[src/rtl/sata_phy_pkg.sv]
`default_nettype none
// ============================================================================
//  Module      : sata_phy_pkg
//  Description : Shared constants, TX state encoding, shift type and the
//                byte-realignment helper for the multi-channel SATA PHY IF.
//  Revision    : 1.0 - initial release
// ============================================================================
package sata_phy_pkg;

    localparam logic [31:0] ALIGN_DW     = 32'h7B4A4ABC;
    localparam logic [31:0] SYNC_DW      = 32'hB5B5957C;
    localparam logic [7:0]  K28_5        = 8'hBC;
    localparam logic [3:0]  PRIM_CHARISK = 4'b0001;

    typedef enum logic [1:0] {
        LINK_DN = 2'd0,
        INS0    = 2'd1,
        INS1    = 2'd2,
        DATA    = 2'd3
    } tx_state_t;

    typedef logic [1:0] shift_t;

    // Build a dword starting at byte s of the {cur, prev} byte stream.
    function automatic logic [31:0] realign_dw(input logic [31:0] cur,
                                               input logic [31:0] prev,
                                               input shift_t      s);
        logic [31:0] w_dw;
        w_dw = prev;
        case (s)
            2'd0: w_dw = prev;
            2'd1: w_dw = {cur[7:0],  prev[31:8]};
            2'd2: w_dw = {cur[15:0], prev[31:16]};
            2'd3: w_dw = {cur[23:0], prev[31:24]};
            default: w_dw = prev;
        endcase
        return w_dw;
    endfunction

endpackage
`default_nettype wire

[src/rtl/sata_phy_if_lane.sv]
`default_nettype none
// ============================================================================
//  Module      : sata_phy_if_lane
//  Description : One SATA PHY/link channel: TX ALIGN-insertion FSM with
//                ready/valid, RX comma-based byte realignment with ALIGN
//                stripping, and an optional realignment event counter
//                (enabled by SATA_PHY_IF_STATS_EN).
//  Revision    : 1.0 - initial release
// ============================================================================
module sata_phy_if_lane
    import sata_phy_pkg::*;
#(
    parameter int C_ALIGN_PERIOD = 256
) (
    input  logic        phyclk,
    input  logic        phyreset,
    input  logic        link_up,
    input  logic [31:0] tx_data,
    input  logic        tx_k,
    input  logic        tx_valid,
    output logic        tx_ready,
    output logic [31:0] txdata_fis,
    output logic [3:0]  tx_charisk_fis,
    input  logic [31:0] rxdata_fis,
    input  logic [3:0]  rxcharisk,
    output logic [31:0] rx_data,
    output logic        rx_k,
    output logic        rx_valid,
    output logic [15:0] realign_cnt
);

    localparam int              CNT_W    = $clog2(C_ALIGN_PERIOD);
    localparam logic [CNT_W-1:0] CNT_LAST = CNT_W'(C_ALIGN_PERIOD - 3);

    // ------------------------------------------------------------------ TX
    tx_state_t         r_state;
    tx_state_t         w_state_nxt;
    logic [CNT_W-1:0]  r_cnt;
    logic [CNT_W-1:0]  w_cnt_nxt;
    logic [31:0]       r_txdata;
    logic [31:0]       w_txdata_nxt;
    logic [3:0]        r_txk;
    logic [3:0]        w_txk_nxt;
    logic              r_tx_ready;

    // TX state register.
    always_ff @(posedge phyclk) begin
        if (phyreset) r_state <= LINK_DN;
        else          r_state <= w_state_nxt;
    end

    // Next state, window counter and the dword to launch on the next edge.
    always_comb begin
        w_state_nxt  = r_state;
        w_cnt_nxt    = r_cnt;
        w_txdata_nxt = ALIGN_DW;
        w_txk_nxt    = PRIM_CHARISK;
        case (r_state)
            LINK_DN: begin
                w_cnt_nxt = '0;
                if (link_up) w_state_nxt = INS0;
            end
            INS0: w_state_nxt = INS1;
            INS1: begin
                w_cnt_nxt   = '0;
                w_state_nxt = DATA;
            end
            DATA: begin
                if (tx_valid) begin
                    w_txdata_nxt = tx_data;
                    w_txk_nxt    = {3'b000, tx_k};
                end else begin
                    w_txdata_nxt = SYNC_DW;
                    w_txk_nxt    = PRIM_CHARISK;
                end
                w_cnt_nxt = r_cnt + CNT_W'(1);
                if (r_cnt == CNT_LAST) w_state_nxt = INS0;
            end
            default: w_state_nxt = LINK_DN;
        endcase
        // Losing the link aborts any window, even mid ALIGN pair.
        if (!link_up) begin
            w_state_nxt = LINK_DN;
            w_cnt_nxt   = '0;
        end
    end

    // Registered TX outputs; ready follows the state being entered.
    always_ff @(posedge phyclk) begin
        if (phyreset) begin
            r_cnt      <= '0;
            r_txdata   <= ALIGN_DW;
            r_txk      <= PRIM_CHARISK;
            r_tx_ready <= 1'b0;
        end else begin
            r_cnt      <= w_cnt_nxt;
            r_txdata   <= w_txdata_nxt;
            r_txk      <= w_txk_nxt;
            r_tx_ready <= (w_state_nxt == DATA);
        end
    end

    assign tx_ready       = r_tx_ready;
    assign txdata_fis     = r_txdata;
    assign tx_charisk_fis = r_txk;

    // ------------------------------------------------------------------ RX
    logic [31:0] r_prev;
    logic [3:0]  r_prevk;
    shift_t      r_shift;
    logic        w_comma_hit;
    shift_t      w_comma_lane;
    logic [31:0] w_rx_word;
    logic        w_rx_k;
    logic        w_is_align;
    logic [31:0] r_rx_data;
    logic        r_rx_k;
    logic        r_rx_valid;

    // Find the lowest byte lane carrying a K28.5 comma.
    always_comb begin
        w_comma_hit  = 1'b0;
        w_comma_lane = '0;
        for (int b = 3; b >= 0; b--) begin
            if (rxcharisk[b] && (rxdata_fis[8*b +: 8] == K28_5)) begin
                w_comma_hit  = 1'b1;
                w_comma_lane = shift_t'(b);
            end
        end
    end

    assign w_rx_word  = realign_dw(rxdata_fis, r_prev, r_shift);
    assign w_rx_k     = r_prevk[r_shift];
    assign w_is_align = w_rx_k && (w_rx_word == ALIGN_DW);

    // Previous-word stage, shift tracking and the realigned output register.
    always_ff @(posedge phyclk) begin
        if (phyreset) begin
            r_prev     <= '0;
            r_prevk    <= '0;
            r_shift    <= '0;
            r_rx_data  <= '0;
            r_rx_k     <= 1'b0;
            r_rx_valid <= 1'b0;
        end else begin
            r_prev  <= rxdata_fis;
            r_prevk <= rxcharisk;
            if (!link_up) begin
                r_shift    <= '0;
                r_rx_valid <= 1'b0;
            end else begin
                if (w_comma_hit) r_shift <= w_comma_lane;
                r_rx_data  <= w_rx_word;
                r_rx_k     <= w_rx_k;
                r_rx_valid <= !w_is_align;
            end
        end
    end

    assign rx_data  = r_rx_data;
    assign rx_k     = r_rx_k;
    assign rx_valid = r_rx_valid;

    // --------------------------------------------------------------- stats
`ifdef SATA_PHY_IF_STATS_EN
    logic [15:0] r_realign_cnt;

    // Count comma-driven shift changes while the link is up, saturating.
    always_ff @(posedge phyclk) begin
        if (phyreset) begin
            r_realign_cnt <= '0;
        end else if (link_up && w_comma_hit && (w_comma_lane != r_shift) &&
                     (r_realign_cnt != 16'hFFFF)) begin
            r_realign_cnt <= r_realign_cnt + 16'd1;
        end
    end

    assign realign_cnt = r_realign_cnt;
`else
    assign realign_cnt = 16'h0000;
`endif

endmodule
`default_nettype wire

[src/rtl/sata_phy_if_mc.sv]
`default_nettype none
// ============================================================================
//  Module      : sata_phy_if_mc
//  Description : Multi-channel SATA PHY/link interface. Replicates one
//                independent lane per channel on the shared PHY clock.
//                Optional realignment statistics: SATA_PHY_IF_STATS_EN.
//  Revision    : 1.0 - initial release
// ============================================================================
module sata_phy_if_mc
    import sata_phy_pkg::*;
#(
    parameter int C_NUM_CH       = 2,
    parameter int C_ALIGN_PERIOD = 256
) (
    input  logic                    phyclk,
    input  logic                    phyreset,
    input  logic [C_NUM_CH-1:0]     link_up,
    input  logic [32*C_NUM_CH-1:0]  tx_data,
    input  logic [C_NUM_CH-1:0]     tx_k,
    input  logic [C_NUM_CH-1:0]     tx_valid,
    output logic [C_NUM_CH-1:0]     tx_ready,
    output logic [32*C_NUM_CH-1:0]  txdata_fis,
    output logic [4*C_NUM_CH-1:0]   tx_charisk_fis,
    input  logic [32*C_NUM_CH-1:0]  rxdata_fis,
    input  logic [4*C_NUM_CH-1:0]   rxcharisk,
    output logic [32*C_NUM_CH-1:0]  rx_data,
    output logic [C_NUM_CH-1:0]     rx_k,
    output logic [C_NUM_CH-1:0]     rx_valid,
    output logic [16*C_NUM_CH-1:0]  realign_cnt
);

    // One fully independent lane per channel; channel 0 sits in the LSBs.
    for (genvar g = 0; g < C_NUM_CH; g++) begin : g_lane
        sata_phy_if_lane #(
            .C_ALIGN_PERIOD (C_ALIGN_PERIOD)
        ) u_lane (
            .phyclk         (phyclk),
            .phyreset       (phyreset),
            .link_up        (link_up[g]),
            .tx_data        (tx_data[32*g +: 32]),
            .tx_k           (tx_k[g]),
            .tx_valid       (tx_valid[g]),
            .tx_ready       (tx_ready[g]),
            .txdata_fis     (txdata_fis[32*g +: 32]),
            .tx_charisk_fis (tx_charisk_fis[4*g +: 4]),
            .rxdata_fis     (rxdata_fis[32*g +: 32]),
            .rxcharisk      (rxcharisk[4*g +: 4]),
            .rx_data        (rx_data[32*g +: 32]),
            .rx_k           (rx_k[g]),
            .rx_valid       (rx_valid[g]),
            .realign_cnt    (realign_cnt[16*g +: 16])
        );
    end

endmodule
`default_nettype wire

[config.mk]
export PLATFORM = ihp-sg13g2
export DESIGN_NAME = sata_phy_if_mc
export DESIGN_NICKNAME = d
export VERILOG_FILES = /design/src/rtl/sata_phy_pkg.sv /design/src/rtl/sata_phy_if_lane.sv /design/src/rtl/sata_phy_if_mc.sv
export SDC_FILE = /design/constraint.sdc
export NUM_CORES = 1
export LEC_CHECK = 0
export ABC_AREA = 1
export BUFFER_PORTS_ARGS = -buffer_cell sg13g2_buf_2
export CAP_MARGIN = 30
export CORE_MARGIN = 20
export CORE_UTILIZATION = 25
export CTS_BUF_LIST = sg13g2_buf_8
export CTS_CLUSTER_DIAMETER = 150
export DETAILED_ROUTE_END_ITERATION = 7
export GPL_ROUTABILITY_DRIVEN = 1
export GPL_TIMING_DRIVEN = 0
export PLACE_DENSITY = 0.51
export RECOVER_POWER = 50
export SLEW_MARGIN = 40
export SYNTH_ARGS = -nofsm -noshare
export SYNTH_HDL_FRONTEND = slang
export SYNTH_SLANG_ARGS = --single-unit
export TNS_END_PERCENT = 30
[constraint.sdc]
create_clock -name phyclk -period 1.6 [get_ports phyclk]
set_clock_uncertainty 0.1 [all_clocks]
set_input_delay 0.16 -clock phyclk [delete_from_list [all_inputs] [get_ports phyclk]]
set_output_delay 0.16 -clock phyclk [all_outputs]
set_load 0.005 [all_outputs]
== Yosys cells after proc, flatten, opt, wreduce, memory -nomap -nowiden ==
Index checks and enable logic that the tools add are counted.
W data, S select, Z words.
Word-level totals
  register bits: 238
  output and inout bits: 174
  input port bits: 144
Cells by class
  equal/unequal tests: 26
  $add $sub $neg: 2
  reduce and logical (&&, ||, !) cells: 26
  bitwise gates (word level): 6
  order comparisons: 2
  muxes and demuxes: 32
Operator list (number)
  $pmux W32 S4: 2
  $eq A8 B8 Y1 const B: 10
  $eq A32 B31 Y1 const B: 2
  $mux W32: 2
  $pmux W8 S2: 2
  $mux W2: 12
  $eq A2 B2 Y1 const B: 10
  $add A8 B1 Y8 const B: 2
  $pmux W2 S4: 2
  $reduce_or A2 Y1: 6
  $logic_and A1 B1 Y1: 10
  $mux W1: 10
  $eq A2 B1 Y1 const B: 4
  $logic_not A2 Y1: 4
  $lt A2 B3 Y1 const B: 2
  $not A1 Y1: 6
  $reduce_or A3 Y1: 2
  $bmux W1 S2: 2
  $reduce_bool A2 Y1: 2
  $logic_not A1 Y1: 2

== Longest topological paths before layout ==
Gate-level depths: netlist (run 1).
  depth in word-level cells: 6
  mapped depth: 13
  mapped depth without buffers: 11

== Modules after synthesis ==
Synthesis (run 1) repeated with hierarchy kept, for this count alone.
Unflattened totals
  cell total of the unflattened synthesis: 1386
  area total of the unflattened synthesis: 21064.4 µm²
By module, submodules not included
  sata_phy_if_lane: cells an instance 693, sequential area each 5682.7 µm², times used 2, area an instance 10532.2 µm²

== Least setup slack after synthesis (run 1) ==
OpenSTA, ideal clock, no wires.
  kind: flip-flop to flip-flop
  start: reg g_lane[0].u_lane.r_shift[1]
  end: reg g_lane[0].u_lane.r_rx_valid
  cell stages (with the launch flop): 12
  path slack: 356 ps
  arrival time: 1027 ps
  library setup time: 118 ps
  buffers on the path: 2
  cell sequence: dfrbpq_1 > buf_16 > nand2_2 > buf_8 > nor2_2 > nor2_1 > nand2_2 > nand3_1 > nor2_1 > nand3_1 > nor2_1 > nor2b_1
On the way
  word-level cells in the longest chain between the ends: 5
  elaborated cells on any way between the ends: 10
  classes of those cells: 4 x eq/ne; 3 x mux; 3 x reduce/logical
Ends and longest elaborated chain
  start, declared: RTL line sata_phy_if_lane.sv:110  | shift_t r_shift;
  start signal, assigned: RTL line sata_phy_if_lane.sv:152  | if (w_comma_hit) r_shift <= w_comma_lane;
  $eq A2 B2 Y1 (tied with other cells): RTL line sata_phy_pkg.sv:30  | case (s)
  $pmux W32 S4: RTL line sata_phy_pkg.sv:30
  $eq A32 B31 Y1: RTL line sata_phy_if_lane.sv:134  | assign w_is_align = w_rx_k && (w_rx_word == ALIGN_DW);
  $logic_and A1 B1 Y1 (*): RTL line sata_phy_if_lane.sv:134
  $logic_not A1 Y1 (*): RTL line sata_phy_if_lane.sv:155  | r_rx_valid <= !w_is_align;
  end signal, assigned: RTL line sata_phy_if_lane.sv:155
  end, declared: RTL line sata_phy_if_lane.sv:118  | logic r_rx_valid;
Mark *: on every way between the ends. The rest lies on a longest branch, timed or not. The select of a mux whose other input is x is not followed.
A chain may end at the register's enable or synchronous reset.

== Worst setup path in the final report (run 1) ==
Same ends and word-level chain as after synthesis.

==> results of run 1 <==
metal layers:
layer   wire, um  track usage [%]  share of wire [%]  up-vias
Metal1         -                -                  -     5860
Metal3     30900             13.1                 48      239
Metal5       102                0               0.16        -
Metal4      1660            0.409                2.6       14
Metal2     31600             17.2                 49     4945
per-stage QoR:
stage | setup slack (ps) | cells
2_1_floorplan | 356 | 1651
3_3_place_gp | 16.1 | 1926
3_5_place_dp | -439 | 1989
4_1_cts | -11.5 | 2177
5_1_grt | -42.5 | 2193
6_report | 36.0 | 2193
kinds of logic after synthesis:
logic type / Yosys count / share of synthesized area (%)
xor+xnor: 2 / 0.137
buf+inv: 279 / 10.8
flops: 232 / 53.7
compound gates: 219 / 9.89
other cells: 2 / 0.0686
simple gates: 649 / 25.4
sequential cells by signal, summed over array words and instances (netlist names), 4 cells and up:
name / flops
g_lane.u_lane.r_cnt: 16
g_lane.u_lane.r_prev: 64
g_lane.u_lane.r_prevk: 8
g_lane.u_lane.r_shift: 4
g_lane.u_lane.r_state: 4
g_lane.u_lane.rx_data: 64
g_lane.u_lane.txdata_fis: 64
final cells by class:
cell class	instances	area share (%)
flip-flops and latches	232	38.5
multi-input cells	870	25.7
repair buffers	501	18.2
tie cells	270	6.64
plain buffers	114	4.46
clock buffers	41	3.27
inverters	165	3.24
timing repair:
item | CTS | global route
hold buffers | 140 | 0
pin swaps | 8 | 23
setup endpoints to repair | 28 | 9
hold endpoints to repair | 137 | 0
setup buffers | 7 | 16
resized for setup | 36 | 44
cell usage after synthesis (17+ instances only):
cell type	number	share of area, %
a22oi_1	17	0.87
nand2_2	33	1.7
dfrbpq_1	232	54
a21oi_1	100	4.3
nor3_1	31	1.3
inv_1	158	4.1
nor2_1	220	7.5
nor2b_1	48	2.1
buf_1	84	2.9
nor2_2	51	2.6
o21ai_1	81	3.5
nand2b_1	19	0.81
nand2_1	170	5.8
a21o_1	21	1.3
nand3_1	48	2.1
report_power, final:
part | internal, uW | total [uW] | switching (uW)
logic | 483 | 1040 | 553
clock network | 1890 | 3440 | 1540
registers | 7930 | 8010 | 82.9
total | 10300 | 12500 | 2180
worst max-delay path: stages (launching register included):
cell      delay [ps]
dfrbpq_2         240
buf_16           100
buf_8             80
nand2_2           50
buf_8             80
buf_4            110
nor2_1            40
nor2_1            80
nand2_2          120
nor2_2            70
nand2_2           50
nor2_2            50
nand3_1          110
nor2_2           100
nor2b_1           40
worst min-delay path by stage:
stage          slack, ps                                         end
6_report              50  g_lane[0].u_lane.txdata_fis[30]$_SDFF_PP1_
3_5_place_dp         190      g_lane[0].u_lane.r_cnt[7]$_SDFFE_PP0P_
2_1_floorplan        150      g_lane[0].u_lane.r_prev[19]$_SDFF_PP0_
4_1_cts                7  g_lane[0].u_lane.txdata_fis[30]$_SDFF_PP1_
3_3_place_gp         180      g_lane[0].u_lane.r_cnt[7]$_SDFFE_PP0P_
5_1_grt               10  g_lane[0].u_lane.txdata_fis[30]$_SDFF_PP1_
==> results by group, run 1 <==
Synthesis
  • Post-Syn Instances: 1383
  • Yosys cell types: 29
  • Yosys warns: 1
  • Sequential share of the synthesized area: 53.7%
  • #FFs+latches synth: 232
  • Dominant synthesized flop cell: dfrbpq_1
  • Mapped cell area: 21200 um^2
  • Syn avg cell area: 15.3 um^2

Drt
  • WL/cell: 29.3 um
  • Residual DRC: 0
  • Vias per cell: 5.04
  • DRT Wirelength: 64.3 mm
  • Detailed Routing Iterations Pass 1: 5
  • Final ANT Viol Nets: 0
  • DRT iter0 DRCs: 493
  • Via count: 11100

Layout
  • Filler cells: 5553
  • Design area: 29500 um^2
  • Area occupied by multi-input gates: 7580 um^2
  • N_diodes: 0
  • Final Net Count: 2336
  • Most common cell after layout, fill and taps aside: buf_1
  • Most frequent cells in the layout: buf_1 (277), tiehi (232), dfrbpq_1 (229)
  • P&R area growth vs syn: 39.6%
  • Reg area: 11400 um^2
  • Utilization after layout: 35.4%
  • Fraction of layout cells with a size suffix above 1: 16.2%

Timing
  • Max-fanout violation count: 0
  • Final setup vio count: 0
  • Worst-Margin Slew: 316 ps
  • Final period utilization: 97.8%
  • Count of final hold-check violations: 0
  • Achievable clock frequency: 0.639 GHz
  • Setup TNS: 0 ps
  • Fin Hold WS: 46.1 ps
  • Rel. slew slack: 87.4%
  • Post-layout min period: 1560 ps
  • RSZ-0062 raised after global routing: true
  • Max Slew Vio Count: 0

Worst setup path
  • Critical path origin: g_lane[0].u_lane.r_shift[1]$_SDFFE_PP0P_
  • CP arrival: 1640 ps
  • FF-to-FF path depth: 14
  • CP Max Fanout: 8
  • Worst r2r dst: g_lane[0].u_lane.rx_valid$_SDFF_PP0_
  • Worst r2r src: g_lane[0].u_lane.r_shift[1]$_SDFFE_PP0P_
  • R2r setup slk: 40 ps
  • Worst endpoint required time: 1680 ps
  • CP startpoint kind: register
  • CP endpoint kind: register
  • CP Class: register to register
  • Worst setup endpoint: g_lane[0].u_lane.rx_valid$_SDFF_PP0_

Global route
  • Largest net degree at the start of global routing: 9
  • Vias in the first global route: 11700
  • Initial antenna violation count: 0
  • First-pass GRT wire length: 92.0 mm
  • GRT overflow: 0
  • Overall Global Routing Usage: 7.57%

Power and ir drop
  • Pwr dens: 423 nW/um^2
  • LEAKAGE: 3.51 uW
  • Total Power: 12500 uW
  • VDD IR max: 0.0112 V

Hold path
  • Hold_sp: tx_valid[0]
  • Worst Hold Depth: 2
  • Worst hold path type: input port to register

Placement
  • Post-DP Area: 26100 um^2
  • I/O Buffers: 275
  • GP Congestion: 0.519
  • DP HPWL: 52.0 mm

Run status
  • Status: finished clean

Clocking
  • CTS Sinks: 232
  • H-tree depth: 3
  • Max Root-Sink Buffers: 3
  • Root buf cell: buf_8
  • TritonCTS Buffers: 38
  • Reg clk slew, reported paths: 30 ps
  • CTS tree: built
  • Clk Latency, worst-skew pair: 300 ps

Die
  • Num ports: 318
  • Well Taps: 0
  • Core Box Area: 83400 um^2
  • Die Height: 331 um
  • Initial Utilization: 25.4%
  • Row count: 76
  • Area of the die: 110000 um^2
  • Die X: 331 um

Run
  • Max Cap Viol: 0
Power figures use the tool's default switching activity.
==> run 2, diff against run 1 <==
--- a/config.mk
+++ b/config.mk
@@ -15,7 +15,7 @@
 export DETAILED_ROUTE_END_ITERATION = 7
 export GPL_ROUTABILITY_DRIVEN = 1
 export GPL_TIMING_DRIVEN = 0
-export PLACE_DENSITY = 0.51
+export PLACE_DENSITY = 0.53
 export RECOVER_POWER = 50
 export SLEW_MARGIN = 40
 export SYNTH_ARGS = -nofsm -noshare
==> constraint.sdc (replaced) <==
create_clock -name phyclk -period 1.3 [get_ports phyclk]
set_clock_uncertainty 0.1 [all_clocks]
set_input_delay 0.13 -clock phyclk [delete_from_list [all_inputs] [get_ports phyclk]]
set_output_delay 0.13 -clock phyclk [all_outputs]
set_load 0.005 [all_outputs]
==> run 2 against run 1 <==
  * The run now ends with negative setup slack unresolved
  * Total power up 24%
  * Hold slack improved by 31 ps
  * Flip-flop and latch count unchanged
  * Largest power group unchanged
==> results by group, run 2 (synthesized netlist as in run 1, its figures left out) <==
Layout
  • P&R area growth vs syn: 44.5%
  • Most frequent cells in the layout: buf_1 (304), tiehi (232), dfrbpq_1 (228)
  • Final Net Count: 2382
  • N_diodes: 0
  • Fraction of layout cells with a size suffix above 1: 19.1%
  • Most common cell after layout, fill and taps aside: buf_1

Drt
  • Detailed Routing Iterations Pass 1: 5
  • Wl on Metal2: 32.7 mm
  • Vias per cell: 5.03
  • Top Layer Used: Metal5
  • Metal3 WL: 30.8 mm
  • Metal4 Wirelength: 1.55 mm
  • Via count: 11300
  • DRT iter0 DRCs: 551
  • Residual DRC: 0
  • WL/cell: 29.1 um
  • DRT Wirelength: 65.1 mm
  • Final ANT Viol Nets: 0

Clocking
  • H-tree depth: 3
  • CTS Sinks: 232
  • Clk Latency, worst-skew pair: 300 ps
  • TritonCTS Buffers: 38
  • Reg clk slew, reported paths: 30 ps
  • Root buf cell: buf_8
  • Max Root-Sink Buffers: 3
  • CTS tree: built

Timing
  • Rel. slew slack: 88.5%
  • Max-fanout violation count: 0
  • Achievable clock frequency: 0.678 GHz
  • Max Slew Vio Count: 0
  • Final period utilization: 113%
  • Count of final hold-check violations: 0
  • Worst-Margin Slew: 287 ps
  • RSZ-0062 raised after global routing: true
  • PnR worst setup slack: -175 ps
  • Fin Hold WS: 77.5 ps
  • Final setup vio count: 17
  • Post-layout min period: 1480 ps

Worst setup path
  • Worst endpoint required time: 1370 ps
  • CP Class: register to register
  • CP cell instances: buf_16, buf_16, nor2_2, buf_8, buf_2, a22oi_1, nand2_2, nand2_1, nor2_1, nand3_1, nor2_2, nor2b_1
  • Cell family with most CP delay: simple AND/OR/NAND/NOR gates
  • Worst r2r dst: g_lane[0].u_lane.rx_valid$_SDFF_PP0_
  • CP Max Fanout: 4
  • Delay of the slowest critical-path stage: 250 ps
  • Crit path buf inv count: 4
  • R2r setup slk: -180 ps
  • CP endpoint kind: register
  • CP arrival: 1550 ps
  • FF-to-FF path depth: 12
  • Worst r2r src: g_lane[0].u_lane.r_shift[1]$_SDFFE_PP0P_
  • Slowest cell on crit path: dfrbpq_2
  • CP startpoint kind: register

Die
  • Area of the die: 110000 um^2
  • Die X: 331 um
  • Initial Utilization: 25.4%
  • Core Box Area: 83400 um^2
  • Die Height: 331 um
  • Row count: 76
  • Num ports: 318
  • Well Taps: 0

Hold path
  • Worst Hold Depth: 4
  • Hold_sp: link_up[0]
  • Worst hold path type: input port to register
  • Min-Delay Endpoint: g_lane[0].u_lane.rx_data[3]$_SDFFE_PP0P_

Power and ir drop
  • VDD IR max: 0.00796 V
  • Pwr dens: 505 nW/um^2
  • Total Power: 15400 uW
  • LEAKAGE: 3.48 uW

Global route
  • GRT overflow: 0
  • Overall Global Routing Usage: 7.63%
  • Initial antenna violation count: 0
  • First-pass GRT wire length: 92.8 mm
  • Vias in the first global route: 11800
  • Largest net degree at the start of global routing: 9

Run status
  • Failing checks: negative setup slack
  • Status: complete, but fails checks

Run
  • Max Cap Viol: 0

Placement
  • I/O Buffers: 275
  • DP HPWL: 51.7 mm
  • GP Congestion: 0.517
## run 2: power breakdown
group	internal, uW	switching, uW
clock network	2330	1920
logic	621	699
registers	9760	103
total	12700	2720
## run 2: routing by layer
layer   GRT usage, %  vias to the layer above
Metal1             -                     5958
Metal2          17.9                     5062
Metal3          12.9                      231
Metal4        0.0818                        3
Metal5             0                        -
## run 2: worst register-to-register path: cells and delay by family, from the launching register on
kind            cells  stage delay [ps]
simple gates        7              580
buf+inv             4              370
flops               1              250
compound gates      1               60
## run 2: stage by stage
step	setup slack, ps	instances	area [um^2]	TNS, ps	utilization (%)
after floorplan	55.6	1651	23100	0	-
after global placement	-310	1926	25600	-3830	30.7
after detailed placement	-722	1989	26100	-16160	31.2
after CTS	-189	2227	30500	-659	36.6
after global routing	-282	2239	30600	-5890	36.6
final	-175	2239	30600	-952	36.6
## run 2: what timing repair did
| item | 4_1_cts | 5_1_grt |
|---|---|---|
| pin swaps | 50 | 30 |
| endpoints found under the hold margin | 138 | 0 |
| setup buffers | 64 | 25 |
| gates cloned | 0 | 0 |
| hold buffers | 141 | 0 |
| endpoints found under the setup margin | 62 | 52 |
| resized for setup | 131 | 63 |
## run 2: area by class of cell
type,instances,area (um^2)
multi-input cells,870,7780
clock buffers,41,967
tie cells,270,1960
plain buffers,113,1360
inverters,165,971
fillers,5461,52900
repair buffers,548,6170
flip-flops and latches,232,11400
## run 2: how the worst max path moves through the flow
stage | from | endpoint | cells after the start
global placement | g_lane[0].u_lane.r_shift[1]$_SDFFE_PP0P_ | g_lane[0].u_lane.rx_valid$_SDFF_PP0_ | 11
floorplan | g_lane[0].u_lane.r_shift[1]$_SDFFE_PP0P_ | g_lane[0].u_lane.rx_valid$_SDFF_PP0_ | 11
CTS | g_lane[0].u_lane.r_shift[0]$_SDFFE_PP0P_ | g_lane[0].u_lane.rx_valid$_SDFF_PP0_ | 15
detailed placement | g_lane[0].u_lane.r_shift[1]$_SDFFE_PP0P_ | g_lane[0].u_lane.rx_valid$_SDFF_PP0_ | 13
finish | g_lane[0].u_lane.r_shift[1]$_SDFFE_PP0P_ | g_lane[0].u_lane.rx_valid$_SDFF_PP0_ | 12
global route | g_lane[0].u_lane.r_shift[1]$_SDFFE_PP0P_ | g_lane[0].u_lane.rx_valid$_SDFF_PP0_ | 12
